<file path="src/rtl/soc_io_matrix.sv">
// Memory-mapped LED-matrix scanner and debounced key block on the core's mem_* bus.
// Optional key interrupt with mask register: define SOC_IO_KEY_IRQ_EN.
module soc_io_matrix #(
  parameter logic [31:0] BASE_ADDR       = 32'hF000_0000,
  parameter int          N_COLS          = 4,
  parameter int          N_ROWS          = 8,
  parameter int          N_KEYS          = 4,
  parameter int          SCAN_DIV        = 12000,
  parameter int          DEBOUNCE_CYCLES = 1024,
  parameter bit          KEY_ACTIVE_LOW  = 1'b1
) (
  input  logic              clk,
  input  logic              rst,
  input  logic              mem_req,
  input  logic [31:0]       mem_addr,
  input  logic [31:0]       mem_wdata,
  input  logic              mem_wstrobe,
  output logic [31:0]       mem_rdata,
  output logic              mem_done,
  input  logic [N_KEYS-1:0] keys,
  output logic [N_ROWS-1:0] led_row,
  output logic [N_COLS-1:0] led_col,
  output logic              irq
);

  localparam int CNT_W = $clog2(SCAN_DIV);
  localparam int COL_W = (N_COLS > 1) ? $clog2(N_COLS) : 1;
  localparam int DB_W  = $clog2(DEBOUNCE_CYCLES);
  localparam logic [CNT_W-1:0] SCAN_LAST = CNT_W'(SCAN_DIV - 1);
  localparam logic [COL_W-1:0] COL_LAST  = COL_W'(N_COLS - 1);
  localparam logic [DB_W-1:0]  DB_LAST   = DB_W'(DEBOUNCE_CYCLES - 1);

  // Word index (mem_addr[7:2]) of the control registers above the framebuffer.
  typedef enum logic [5:0] {
    W_KEY_STATE = 6'h10,
    W_KEY_EVENT = 6'h11,
    W_SCAN_CTRL = 6'h12,
    W_IRQ_MASK  = 6'h13
  } reg_word_e;

  logic        hit, wr;
  logic [5:0]  widx;
  logic        unused_ok;

  assign hit       = mem_req && (mem_addr[31:8] == BASE_ADDR[31:8]);
  assign wr        = hit && mem_wstrobe;
  assign widx      = mem_addr[7:2];
  assign unused_ok = ^{mem_addr[1:0], mem_wdata};

  logic [N_ROWS-1:0] fb_q [N_COLS];
  logic [N_ROWS-1:0] fb_d [N_COLS];
  logic              scan_en_q, scan_en_d;
  logic [CNT_W-1:0]  scan_cnt_q, scan_cnt_d;
  logic [COL_W-1:0]  col_q, col_d;
  logic [N_ROWS-1:0] led_row_q, led_row_d;
  logic [N_COLS-1:0] led_col_q, led_col_d;
  logic [31:0]       rdata_q, rdata_d;
  logic              done_q;

  logic [N_KEYS-1:0] key_norm, sync1_q, sync2_q;
  logic [N_KEYS-1:0] key_state_q, key_state_d;
  logic [N_KEYS-1:0] key_event_q, key_event_d;
  logic [N_KEYS-1:0] ev_clr;
  logic [DB_W-1:0]   db_cnt_q [N_KEYS];
  logic [DB_W-1:0]   db_cnt_d [N_KEYS];

  assign key_norm = KEY_ACTIVE_LOW ? ~keys : keys;

`ifdef SOC_IO_KEY_IRQ_EN
  logic [N_KEYS-1:0] irq_mask_q, irq_mask_d;
  logic              irq_q;
  assign irq = irq_q;
`else
  assign irq = 1'b0;
`endif

  // NOTE: every always_comb output gets a default first so no path leaves it unassigned (no latch).
  always_comb begin
    scan_en_d = scan_en_q;
    for (int c = 0; c < N_COLS; c++) begin
      fb_d[c] = fb_q[c];
      if (wr && widx == 6'(c)) fb_d[c] = mem_wdata[N_ROWS-1:0];
    end
    if (wr && widx == W_SCAN_CTRL) scan_en_d = mem_wdata[0];
    ev_clr = (wr && widx == W_KEY_EVENT) ? mem_wdata[N_KEYS-1:0] : '0;
`ifdef SOC_IO_KEY_IRQ_EN
    irq_mask_d = irq_mask_q;
    if (wr && widx == W_IRQ_MASK) irq_mask_d = mem_wdata[N_KEYS-1:0];
`endif
  end

  always_comb begin
    rdata_d = '0;
    for (int c = 0; c < N_COLS; c++) begin
      if (widx == 6'(c)) rdata_d = 32'(fb_q[c]);
    end
    case (widx)
      W_KEY_STATE: rdata_d = 32'(key_state_q);
      W_KEY_EVENT: rdata_d = 32'(key_event_q);
      W_SCAN_CTRL: rdata_d = 32'(scan_en_q);
`ifdef SOC_IO_KEY_IRQ_EN
      W_IRQ_MASK:  rdata_d = 32'(irq_mask_q);
`endif
      default: ;
    endcase
  end

  // Outputs are registered from the next counter state so they line up with the counter.
  always_comb begin
    scan_cnt_d = '0;
    col_d      = '0;
    if (scan_en_q) begin
      if (scan_cnt_q == SCAN_LAST) begin
        col_d = (col_q == COL_LAST) ? '0 : col_q + COL_W'(1);
      end else begin
        scan_cnt_d = scan_cnt_q + CNT_W'(1);
        col_d      = col_q;
      end
    end
    led_col_d = '1;
    led_row_d = '1;
    if (scan_cnt_d != '0) begin
      led_col_d[col_d] = 1'b0;
      led_row_d        = ~fb_q[col_d];
    end
  end

  always_comb begin
    for (int k = 0; k < N_KEYS; k++) begin
      key_state_d[k] = key_state_q[k];
      db_cnt_d[k]    = '0;
      if (sync2_q[k] != key_state_q[k]) begin
        if (db_cnt_q[k] == DB_LAST) key_state_d[k] = sync2_q[k];
        else                        db_cnt_d[k]    = db_cnt_q[k] + DB_W'(1);
      end
    end
    // A press edge landing with a W1C of the same bit keeps the bit set.
    key_event_d = (key_event_q & ~ev_clr) | (key_state_d & ~key_state_q);
  end

  // NOTE: sequential state uses non-blocking assignments only, so every register samples pre-edge values.
  always_ff @(posedge clk) begin
    if (rst) begin
      // NOTE: the framebuffer is a small flop array, so it is reset like any other register.
      for (int c = 0; c < N_COLS; c++) fb_q[c] <= '0;
      for (int k = 0; k < N_KEYS; k++) db_cnt_q[k] <= '0;
      scan_en_q   <= 1'b1;
      scan_cnt_q  <= '0;
      col_q       <= '0;
      led_row_q   <= '1;
      led_col_q   <= '1;
      rdata_q     <= '0;
      done_q      <= 1'b0;
      sync1_q     <= '0;
      sync2_q     <= '0;
      key_state_q <= '0;
      key_event_q <= '0;
`ifdef SOC_IO_KEY_IRQ_EN
      irq_mask_q  <= '0;
      irq_q       <= 1'b0;
`endif
    end else begin
      for (int c = 0; c < N_COLS; c++) fb_q[c] <= fb_d[c];
      for (int k = 0; k < N_KEYS; k++) db_cnt_q[k] <= db_cnt_d[k];
      scan_en_q   <= scan_en_d;
      scan_cnt_q  <= scan_cnt_d;
      col_q       <= col_d;
      led_row_q   <= led_row_d;
      led_col_q   <= led_col_d;
      done_q      <= hit;
      if (hit) rdata_q <= rdata_d;
      sync1_q     <= key_norm;
      sync2_q     <= sync1_q;
      key_state_q <= key_state_d;
      key_event_q <= key_event_d;
`ifdef SOC_IO_KEY_IRQ_EN
      irq_mask_q  <= irq_mask_d;
      irq_q       <= |(key_event_q & irq_mask_q);
`endif
    end
  end

  assign mem_rdata = rdata_q;
  assign mem_done  = done_q;
  assign led_row   = led_row_q;
  assign led_col   = led_col_q;

endmodule
</file>
<file path="config.mk">
export PLATFORM = asap7
export DESIGN_NAME = soc_io_matrix
export DESIGN_NICKNAME = d
export VERILOG_FILES = /design/src/rtl/soc_io_matrix.sv
export SDC_FILE = /design/constraint.sdc
export NUM_CORES = 1
export LEC_CHECK = 0
export BUFFER_PORTS_ARGS = -buffer_cell BUFx3_ASAP7_75t_R
export CAP_MARGIN = 25
export CORE_ASPECT_RATIO = 1.4
export CORE_MARGIN = 1
export CORE_UTILIZATION = 60
export CORNER = WC
export DETAILED_ROUTE_END_ITERATION = 10
export GPL_ROUTABILITY_DRIVEN = 0
export PLACE_DENSITY = 0.85
export SYNTH_ARGS = -nofsm -noshare
export SYNTH_HDL_FRONTEND = slang
export SYNTH_SLANG_ARGS = --single-unit
export TNS_END_PERCENT = 100
</file>
<file path="constraint.sdc">
# times in ps, capacitances in fF
create_clock -name clk -period 790 [get_ports clk]
set_input_delay 158 -clock clk [delete_from_list [all_inputs] [get_ports clk]]
set_output_delay 158 -clock clk [all_outputs]
set_load 2 [all_outputs]
</file>
* After elaboration in Yosys (flattened, before gate mapping) *
Memory sizes are Yosys's and may differ from the RTL's.
Cells that the tools add are included.
W data, S select, Z words.

word-level totals
  bits in registers = 78
  memory bits (writable) = 72
  input bits = 72
  word-level logic and storage cells = 111
  memories kept = 2

cells by class
  $add $sub $neg = 6
  order comparisons = 2
  equality and inequality tests = 17
  mux-type cells = 44
  bitwise gates (word level) = 17
  reduce and logical (&&, ||, !) cells = 12

memories
  name      words  width  read ports  clocked after memory_dff  wr ports  line  text
  db_cnt_q  4      10     4           0                         4         64    logic [DB_W-1:0] db_cnt_q [N_KEYS];
  fb_q      4      8      5           0                         4         50    logic [N_ROWS-1:0] fb_q [N_COLS];

operator list
  operator                 number
  $mux W10                 12
  $mux W32                 3
  $pmux W32 S3             1
  $mux W8                  9
  $add A10 B1 Y10 const B  4
  $eq A10 B10 Y1 const B   4
  $mux W14                 2
  $eq A24 B24 Y1 const B   1
  $eq A6 B5 Y1 const B     3
  $not A4 Y4               4
  $add A14 B1 Y14 const B  1
  $eq A14 B14 Y1 const B   1
  $reduce_bool A14 Y1      1
  $eq A6 B2 Y1 const B     2
  $mux W1                  12
  $logic_and A1 B1 Y1      9
  $and A4 B4 Y4            2
  $not A8 Y8               1
  $or A1 B1 Y1             8
  $eq A6 B1 Y1 const B     1
  $logic_not A6 Y1         1
  $mux W2                  3
  $mux W4                  1
  $ne A1 B1 Y1             4
  8 further kinds          8

* Logic depth before layout (Yosys ltp) *
Gate-level depths: netlist of run 1.

  depth after elaboration = 9
  mapped depth = 10
  gate-level depth less buffers = 6

* Worst setup path before layout of run 1 *
Ideal clock, no wire load.

  path type = input port to flip-flop
  start = input port mem_addr[16]
  end = memory fb_q[3][5]
  setup time = 26.8 ps
  arrival time = 562.6 ps
  data required time = 763.2 ps
  path slack = 200.6 ps
  stages on the path = 10
  path buffers = 4
  path through = OR4x1 -> OR5x1 -> OR3x1 -> BUFx6f -> OR3x1 -> BUFx6f -> BUFx12f -> NAND2x1 -> OA211x2 -> BUFx6f

RTL lines
  item         line  text
  from (decl)  15    input logic [31:0] mem_addr,
  to (decl)    50

* Final worst setup path of run 1 *
  start = register scan_cnt_q[0]
  end = register led_row_q[2] (netlist: led_row[2])

between the ends
  cells in the longest elaborated chain, start to end = 6
  elaborated cells between the ends (all ways) = 11

ends and longest elaborated chain
  item                                                      line      text
  from (decl)                                               53        logic [CNT_W-1:0] scan_cnt_q, scan_cnt_d;
  from (signal assigned)                                    166       scan_cnt_q <= scan_cnt_d;
  $add A14 B1 Y14 / $eq A14 B14 Y1 (equally long branches)  116, 113
  $mux W14                                                  113       if (scan_cnt_q == SCAN_LAST) begin
  $mux W14                                                  112       if (scan_en_q) begin
  $reduce_bool A14 Y1                                       122       if (scan_cnt_d != '0) begin
  $not A1 Y1 (no line)                                      --
  $reduce_or A2 Y1 (no line)                                --
  to (signal assigned)                                      168       led_row_q <= led_row_d;
  to (decl)                                                 55        logic [N_ROWS-1:0] led_row_q, led_row_d;

Several ways; a longest one is shown, not always the timed one.
A chain may end at the register's enable or synchronous reset.

==> results of run 1 <==
-- through the flow --
| step | util | hold slack [ps] |
|---|---|---|
| final | 0.650 | 45.9 |
| after global routing | 0.650 | 41.0 |
| after CTS | 0.650 | 44.3 |
| after detailed placement | 0.612 | 72.9 |
| after global placement | 0.612 | 72.0 |
| after floorplan | - | 71.7 |
-- worst paths after layout --
| check | end | startpoint | depth (start not counted) | slack, ps |
|---|---|---|---|---|
| worst max-delay path | led_row[2] | scan_cnt_q[0] | 6 | 226 |
| worst min-delay path | sync1_q[3] | keys[3] | 2 | 46 |
| worst min register to register | sync2_q[0] | sync1_q[0] | 1 | 68 |
| worst max register to register | led_row[2] | scan_cnt_q[0] | 6 | 226 |
-- registers in the layout, summed over array words and instances (netlist names) --
register	count
key_event_q	4
sync1_q	4
led_row	8
fb_q	32
key_state_q	4
sync2_q	4
col_q	2
scan_en_q	1
db_cnt_q	40
scan_cnt_q	14
mem_done	1
led_col	4
mem_rdata	8
-- power by group --
part / leakage, nW / total (mW) / internal (mW) / switching (mW)
Clock: 114 / 0.168 / 0.105 / 0.0624
Combinational: 825 / 0.0129 / 0.00556 / 0.00650
Sequential: 329 / 0.151 / 0.150 / 0.00101
Total: 1270 / 0.332 / 0.261 / 0.0699
-- routing by layer --
| metal | track usage | vias to the layer above | part of all wire |
|---|---|---|---|
| M5 | 0.0319 | 0 | 0.034 |
| M2 | 0.180 | 2992 | 0.34 |
| M6 | 0 | 0 | 0 |
| M4 | 0.0353 | 56 | 0.084 |
| M1 | - | 2245 | - |
| M7 | 0 | - | 0 |
| M3 | 0.203 | 256 | 0.54 |
-- worst max-delay path, delay by kind of cell, from the launching register on --
| kind | cells | cell delay [ps] |
|---|---|---|
| and+or+nand+nor | 3 | 316 |
| DFF | 1 | 109 |
| AOI/OAI and AO/OA | 3 | 106 |
-- synth_stat cells, types with 16 or more instances --
| library cell | instances | area [um2] |
|---|---|---|
| AOI211x1 | 19 | 3.32 |
| OA21x2 | 21 | 2.14 |
| OAI21x1 | 25 | 2.92 |
| BUFx2 | 53 | 3.86 |
| INVx1 | 53 | 2.32 |
| OR3x1 | 35 | 3.06 |
| OA211x2 | 39 | 4.55 |
| OR2x2 | 20 | 1.75 |
| AND3x1 | 45 | 3.94 |
| DFFHQNx1 | 126 | 36.7 |
| NAND2x1 | 63 | 5.51 |
| NOR2x1 | 21 | 1.84 |
| OR4x1 | 16 | 1.63 |
| BUFx6f | 37 | 5.39 |
-- logic make-up (layout without fill, tap and decap cells) --
| group | after synthesis | count (layout) | share of synthesized area |
|---|---|---|---|
| XOR/XNOR | 17 | 17 | 0.0300 |
| other | 1 | 25 | 0.000481 |
| AND/OR/NAND/NOR | 239 | 239 | 0.241 |
| buffers and inverters | 150 | 156 | 0.142 |
| AO/OA/AOI/OAI | 132 | 132 | 0.184 |
| flip-flops | 126 | 126 | 0.404 |
-- area by class of cell --
cell class,instances,area (um2)
repair buffers,71,6.14
clock buffers,23,4.84
clock inverters,9,0.816
multi-input cells,388,41.3
fillers,720,52.0
flip-flops and latches,126,36.7
tie cells,25,1.09
inverters,53,2.32
well taps,106,3.09
==> flow_summary.yaml, run 1 <==
timing:
  max_slew_margin: 0.299
  finalWorstSetupSlack_ps: 226
  max_freq_mhz: 1770
  setup_violations: 0
  final.period_utilization: 0.713
  rsz0062_at_grt: "no"
  setup_tns_ps: 0
  post-route-min-period_ps: 564
  tightestPinTransition_ps: 224
  finalHoldViolations: 0
  worst_clock_skew_ps: 11.4
  maxSlewViolCount: 0
floorplan:
  start_util: 0.614
  coreArea_um2: 148
  row_count: 53
  io_pins: 118
  fp.dieH_um: 16.6
  die_area_um2: 206
  die_w_um: 12.4
clock_tree:
  path_clk_slew_ps: 22
  cts_setup_buffers: 0
  numCtsBuffers: 17
  cts.sinks: 126
  clk_latency_ps: 124
  post_cts_resized: 0
  root_buffer: "BUFx4"
  cts_tree: "done"
  cts_buffer_depth: 2
  htreeDepth: 4
  cts_hold_buf: 0
detailed_routing:
  firstDrtPassIters: 3
  vias: 5549
  viasPerCell: 6.93
  drt_iter0_markers: 113
  wl_um: 1530
  drc: 0
  wl_m3_um: 821
  detail_route.wl_per_cell_um: 1.91
  wl_m2_um: 524
  dr_wl_m4_um: 129
  drtAntennaViolNets: 0
synth:
  synth_cells: 665
  syn_area_um2: 91.0
  synthDistinctLibCells: 33
  syn_avg_cell_area_um2: 0.137
  ys_async_sr_fraction: 0
  ys_seq_elements: 126
  synth_flop_cell: "DFFHQNx1"
  yosysSeqAreaShare: 0.404
  ys_warn_count: 1
setup_path:
  slowest_delay_ps: 113
  cp.required_ps: 886
  critPathMaxFanout: 11
  path_cells: "OR5x1 -> OR5x1 -> OAI21x1 -> AND3x1 -> AOI211x1 -> OAI21x1"
  crit_slowest_cell: "OR5x1"
  worstSetupStartpointType: "flip-flop"
  worstSetupPathType: "reg2reg"
  cp_data_arrival_time_ps: 659
  cp-end-kind: "flip-flop"
layout:
  final_nets: 754
  syn2layout_area_growth_pct: 5.89
  design_area_um2: 96.4
  final_cell_count_no_fill: 801
  layout_common_cells: "126 x DFFHQNx1, 66 x BUFx3, 63 x NAND2x1"
  drive_gt1_frac: 0.325
  final_common_cell: "DFFHQNx1"
  n_antenna_cell: 0
run_status:
  status: "finished clean"
global_route:
  grt-ovfl-total: 0
  grt_max_degree: 40
  grt_pass1_wl_um: 2530
  grt_pass1_vias: 5563
  grtUsageTotal: 0.0931
place:
  dpl.hpwl_um: 1120
  place.port_buffers: 66
  dp_cells: 769
  pre_cts_ws_ps: 124
  post_dp_cell_area_um2: 90.7
power:
  p_leak_nw: 1270
  peakVddDrop_v: 0.00165
  cellPowerDensity_mw_per_mm2: 3440
  finalPower_uw: 332
worst_hold_path:
  hold_class: "in2reg"
flow_run:
  maxCapViolCount: 0
No activity file was read; power rests on OpenSTA's default activity.
==> run 2: changes to the inputs <==
Settings changed: CORE_UTILIZATION 60 to 52, PLACE_DENSITY 0.85 to 0.79.
Clock period 790 ps to 490 ps, I/O delays scaled along.
==> flow_summary.yaml, run 2 (synthesis gave the netlist of run 1 again) <==
power:
  p_leak_nw: 1340
  peakVddDrop_v: 0.00265
  cellPowerDensity_mw_per_mm2: 5290
setup_path:
  r2r_slack_ps: 12
  cp.required_ps: 584
  reg2reg_depth: 7
  worstSetupPathType: "reg2reg"
  critPathMaxFanout: 6
  worstSetupStartpointType: "flip-flop"
  cp-end-kind: "flip-flop"
  r2r-end: "led_row[2]"
  cp_data_arrival_time_ps: 572
  r2r_start: "scan_cnt_q[1]"
timing:
  finalHoldViolations: 0
  max_freq_mhz: 2090
  rsz0062_at_grt: "no"
  tightestPinTransition_ps: 174
  worst_clock_skew_ps: 8.69
  max_slew_margin: 0.455
  setup_violations: 0
  post-route-min-period_ps: 478
  final.period_utilization: 0.975
  maxSlewViolCount: 0
  finalWorstSetupSlack_ps: 12.1
clock_tree:
  numCtsBuffers: 17
  cts_buffer_depth: 2
  cts.sinks: 126
  clk_latency_ps: 123
  path_clk_slew_ps: 22
  cts_tree: "done"
  root_buffer: "BUFx4"
  htreeDepth: 4
place:
  post_dp_cell_area_um2: 93.9
  place.port_buffers: 66
  dp_cells: 812
  pre_cts_ws_ps: -25.7
  dpl.hpwl_um: 1190
floorplan:
  start_util: 0.532
  coreArea_um2: 171
  io_pins: 118
  die_area_um2: 233
  die_w_um: 13.2
  fp.dieH_um: 17.7
  row_count: 57
worst_hold_path:
  hp-start: "keys[0]"
  hold_class: "in2reg"
  holdPathEnd: "sync1_q[0]"
  whs_path_depth: 3
layout:
  final_common_cell: "DFFHQNx1"
  syn2layout_area_growth_pct: 9.72
  final_cell_count_no_fill: 850
  largest_reg_flops: 40
  fin_util: 0.583
  design_area_um2: 99.9
  nFillCells: 887
  n_antenna_cell: 0
  layout_common_cells: "126 x DFFHQNx1, 71 x BUFx3, 63 x NAND2x1"
  drive_gt1_frac: 0.363
  biggestRegsByFlops: "db_cnt_q (40), fb_q (32), scan_cnt_q (14)"
  seq_area_um2: 36.7
  top_register: "db_cnt_q"
  final_nets: 795
  multi_input_area_um2: 41.3
global_route:
  grtUsageTotal: 0.0839
  grt_max_degree: 38
  grt_pass1_vias: 5670
  grt_pass1_wl_um: 2550
  grt-ovfl-total: 0
run_status:
  status: "finished clean"
detailed_routing:
  vias: 5790
  viasPerCell: 6.81
  drc: 0
  detail_route.wl_per_cell_um: 1.84
  wl_um: 1570
  drtAntennaViolNets: 0
  firstDrtPassIters: 4
  drt_iter0_markers: 101
flow_run:
  maxCapViolCount: 0
==> run 2: changes by cell type in the layout (fill, tap and decap cells not counted), sizes merged <==
cell  previous run  this run
INV             62        59
BUF             94       138
==> run 2: worst max-delay path by stage <==
stage | startpoint | end | slack [ps] | cells past startpoint
4_1_cts | db_cnt_q[3][2] | key_event_q[3] | 13 | 6
6_report | scan_cnt_q[1] | led_row[2] | 12 | 7
5_1_grt | scan_cnt_q[1] | led_row[2] | 2 | 6
2_1_floorplan | mem_addr[20] | fb_q[1][5] | -36 | 10
3_3_place_gp | mem_addr[20] | scan_en_q | -25 | 8
3_5_place_dp | mem_addr[20] | scan_en_q | -26 | 8
==> run 2: metrics by stage <==
step	setup TNS (ps)	total power [mW]	hold slack, ps
after global placement	-789	0.272	72.7
after detailed placement	-759	0.273	72.6
after floorplan	-732	0.266	71.7
after CTS	0	0.530	6.75
after global routing	0	0.539	3.34
final	0	0.529	9.40
==> run 2: critical path, stage by stage (launching register included) <==
cell      delay [ps]
DFFHQNx1          93
OR5x1             86
OR5x1             85
OAI21x1           31
AND3x1            50
BUFx2             49
AOI211x1          25
OAI21x1           28
==> run 2: layout make-up <==
class	count	share of cell area
sequential	126	0.368
clock buffer	26	0.0501
tie	25	0.0109
clock inverter	6	0.00467
inverter	53	0.0232
timing repair buffer	112	0.0959
tap	114	0.0333
multi-input combinational	388	0.414
==> run 2: power by group <==
group	total [mW]	internal, mW	switching, mW
clock network	0.263	0.167	0.0964
logic	0.0224	0.0101	0.0114
registers	0.243	0.242	0.00107
==> run 2: what timing repair did <==
item,CTS,global route
endpoints found under the hold margin,4,0
resized for setup,0,2
setup buffers,0,2
hold buffers,4,0
setup endpoints to repair,0,8
==> run 2: layer usage <==
| layer | track usage | routed length [um] | vias to the layer above |
|---|---|---|---|
| M1 | - | - | 2327 |
| M2 | 0.162 | 541 | 3083 |
| M3 | 0.183 | 809 | 320 |
| M4 | 0.0334 | 148 | 60 |
| M5 | 0.0303 | 68 | 0 |
| M6 | 0 | 0 | 0 |
| M7 | 0 | 0 | - |
==> run 3: changes to the inputs <==
Settings changed: ABC_AREA from default to 1, CORE_UTILIZATION 52 to 58, PLACE_DENSITY 0.79 to 0.82.
Clock period 490 ps to 450 ps, I/O delays scaled along.
==> flow_summary.yaml, run 3 <==
floorplan:
  die_area_um2: 226
  fp.dieH_um: 17.4
  start_util: 0.594
  coreArea_um2: 165
  io_pins: 118
  row_count: 56
  die_w_um: 13.0
clock_tree:
  cts_tree: "done"
  root_buffer: "BUFx4"
  cts_buffer_depth: 2
  path_clk_slew_ps: 23
  cts.sinks: 126
  clk_latency_ps: 124
  htreeDepth: 4
  numCtsBuffers: 17
detailed_routing:
  vias: 6526
  dr_wl_m4_um: 157
  wl_m2_um: 584
  drt_iter0_markers: 116
  viasPerCell: 6.11
  firstDrtPassIters: 4
  wl_um: 1640
  drc: 0
  detail_route.wl_per_cell_um: 1.53
  drtAntennaViolNets: 0
  wl_m3_um: 853
flow_run:
  maxCapViolCount: 0
global_route:
  grt_use_m2: 0.183
  grt_use_m4: 0.0414
  top_usage_layer: "M3"
  m3_usage: 0.196
  grt_pass1_vias: 6421
  grt_pass1_wl_um: 2740
  grt-ovfl-total: 0
  grt_max_degree: 44
  grtUsageTotal: 0.0917
layout:
  n_antenna_cell: 0
  top_register: "db_cnt_q"
  final_nets: 1015
  design_area_um2: 116
  syn2layout_area_growth_pct: 18.7
  final_common_cell: "INVx1"
  drive_gt1_frac: 0.259
  layout_common_cells: "132 x INVx1, 126 x DFFHQNx1, 116 x NAND2x1"
  largest_reg_flops: 40
  biggestRegsByFlops: "db_cnt_q (40), fb_q (32), scan_cnt_q (14)"
synth:
  yosysSeqAreaShare: 0.375
  synth_flop_cell: "DFFHQNx1"
  yosysTopAreaCell: "DFFHQNx1"
  ys_warn_count: 1
  synth_cells: 817
  synth.most_common_cell: "INVx1"
  yosysTopAreaCellShare: 0.375
  synthTopCellsByCount: "134 x INVx1, 126 x DFFHQNx1, 118 x NAND2x1, 80 x NOR2x1, 62 x AOI21x1"
  syn_avg_cell_area_um2: 0.120
  ys_seq_elements: 126
  ys_async_sr_fraction: 0
  synthDistinctLibCells: 32
  syn_area_um2: 98.0
  yosys-top-cells-area: "DFFHQNx1 37%, NAND2x1 11%, AOI21x1 7.4%, NOR2x1 7.1%, INVx1 6.0%"
setup_path:
  reg2reg_depth: 11
  critPathMaxFanout: 11
  critPathBufInv: 1
  cp.required_ps: 549
  path_cells: "NOR2x2 -> NAND2x2 -> NOR2x1 -> NAND2x1 -> NOR2x1 -> OAI21x1 -> NAND2x1 -> NOR2x1 -> AOI21x1 -> BUFx6f -> NAND2x1"
  cp-end-kind: "flip-flop"
  worstSetupPathType: "reg2reg"
  worstSetupStartpointType: "flip-flop"
  r2r_slack_ps: 5
  crit_family: "simple AND/OR/NAND/NOR gates"
  slowest_delay_ps: 93
  crit_cells: 11
  cp_data_arrival_time_ps: 544
  crit_slowest_cell: "DFFHQNx1"
run_status:
  status: "finished clean"
timing:
  worst_clock_skew_ps: 9.40
  max_slew_margin: 0.493
  whs_ps: 2.52
  setup_violations: 0
  tightestPinTransition_ps: 162
  finalHoldViolations: 0
  setup_tns_ps: 0
  final.period_utilization: 0.989
  maxSlewViolCount: 0
  post-route-min-period_ps: 445
  rsz0062_at_grt: "yes"
  max_freq_mhz: 2250
power:
  comb_power_share: 0.048
  p_clk_frac: 0.527
  cellPowerDensity_mw_per_mm2: 5340
  finalPower_uw: 622
  peakVddDrop_v: 0.00305
  p_seq_frac: 0.425
  internal_power_uw: 490
  switching_share: 0.209
  p_leak_nw: 1510
  p_switching_uw: 130
place:
  dpl.hpwl_um: 1290
  post_dp_cell_area_um2: 109
  place.port_buffers: 66
worst_hold_path:
  whs_path_depth: 3
  hold_class: "in2reg"
## run 3: final timing paths
kind            startpoint          to
max reg2reg  scan_cnt_q[2]  led_row[5]
max          scan_cnt_q[2]  led_row[5]
min                keys[1]  sync1_q[1]
min reg2reg     sync1_q[1]  sync2_q[1]
## run 3: metrics by stage
step	worst slack, ps	cells	utilization
2_1_floorplan	-27.4	841	-
3_3_place_gp	7.15	1021	0.660
3_5_place_dp	0.303	1021	0.660
4_1_cts	1.58	1064	0.703
5_1_grt	-15.8	1068	0.705
6_report	5.02	1068	0.705
## run 3: cells by family (layout without fill, tap and decap cells)
kind of cell,count (synthesis),in the layout,synth area share
compound gates,137,137,0.162
xor+xnor,17,17,0.0278
buf+inv,180,295,0.0957
flops,126,126,0.375
other cells,1,25,0.000446
simple gates,356,356,0.339
## run 3: area by class of cell
cell class | instances | area, um2
multi-input combinational | 510 | 52.0
fill | 847 | 48.6
sequential | 126 | 36.7
timing repair buffer | 127 | 10.9
inverter | 136 | 6.01
clock buffer | 25 | 5.67
tap | 112 | 3.27
tie | 25 | 1.09
clock inverter | 7 | 0.642
## run 3: power groups by stage
stage | logic [mW] | registers (mW) | clock network, mW
2_1_floorplan | 0.0193 | 0.273 | 0
6_report | 0.0298 | 0.264 | 0.327
3_5_place_dp | 0.0284 | 0.273 | 0
3_3_place_gp | 0.0282 | 0.273 | 0
4_1_cts | 0.0295 | 0.265 | 0.330
5_1_grt | 0.0313 | 0.264 | 0.338
## run 3: timing repair
item	in CTS	in global routing
pin swaps	3	1
endpoints found under the hold margin	6	1
cloned	0	0
resized for setup	0	2
hold buffers	9	1
setup endpoints to repair	10	24
setup buffers	2	3
## run 3: worst min-delay path: stages
cell and delay [ps]:
BUFx2 19, BUFx3 23, NOR2x1 14
## run 3: metal layers
| metal | share of wire | vias to the layer above |
|---|---|---|
| M7 | 0 | - |
| M6 | 0 | 0 |
| M3 | 0.52 | 265 |
| M5 | 0.026 | 0 |
| M1 | - | 2800 |
| M2 | 0.36 | 3412 |
| M4 | 0.096 | 49 |
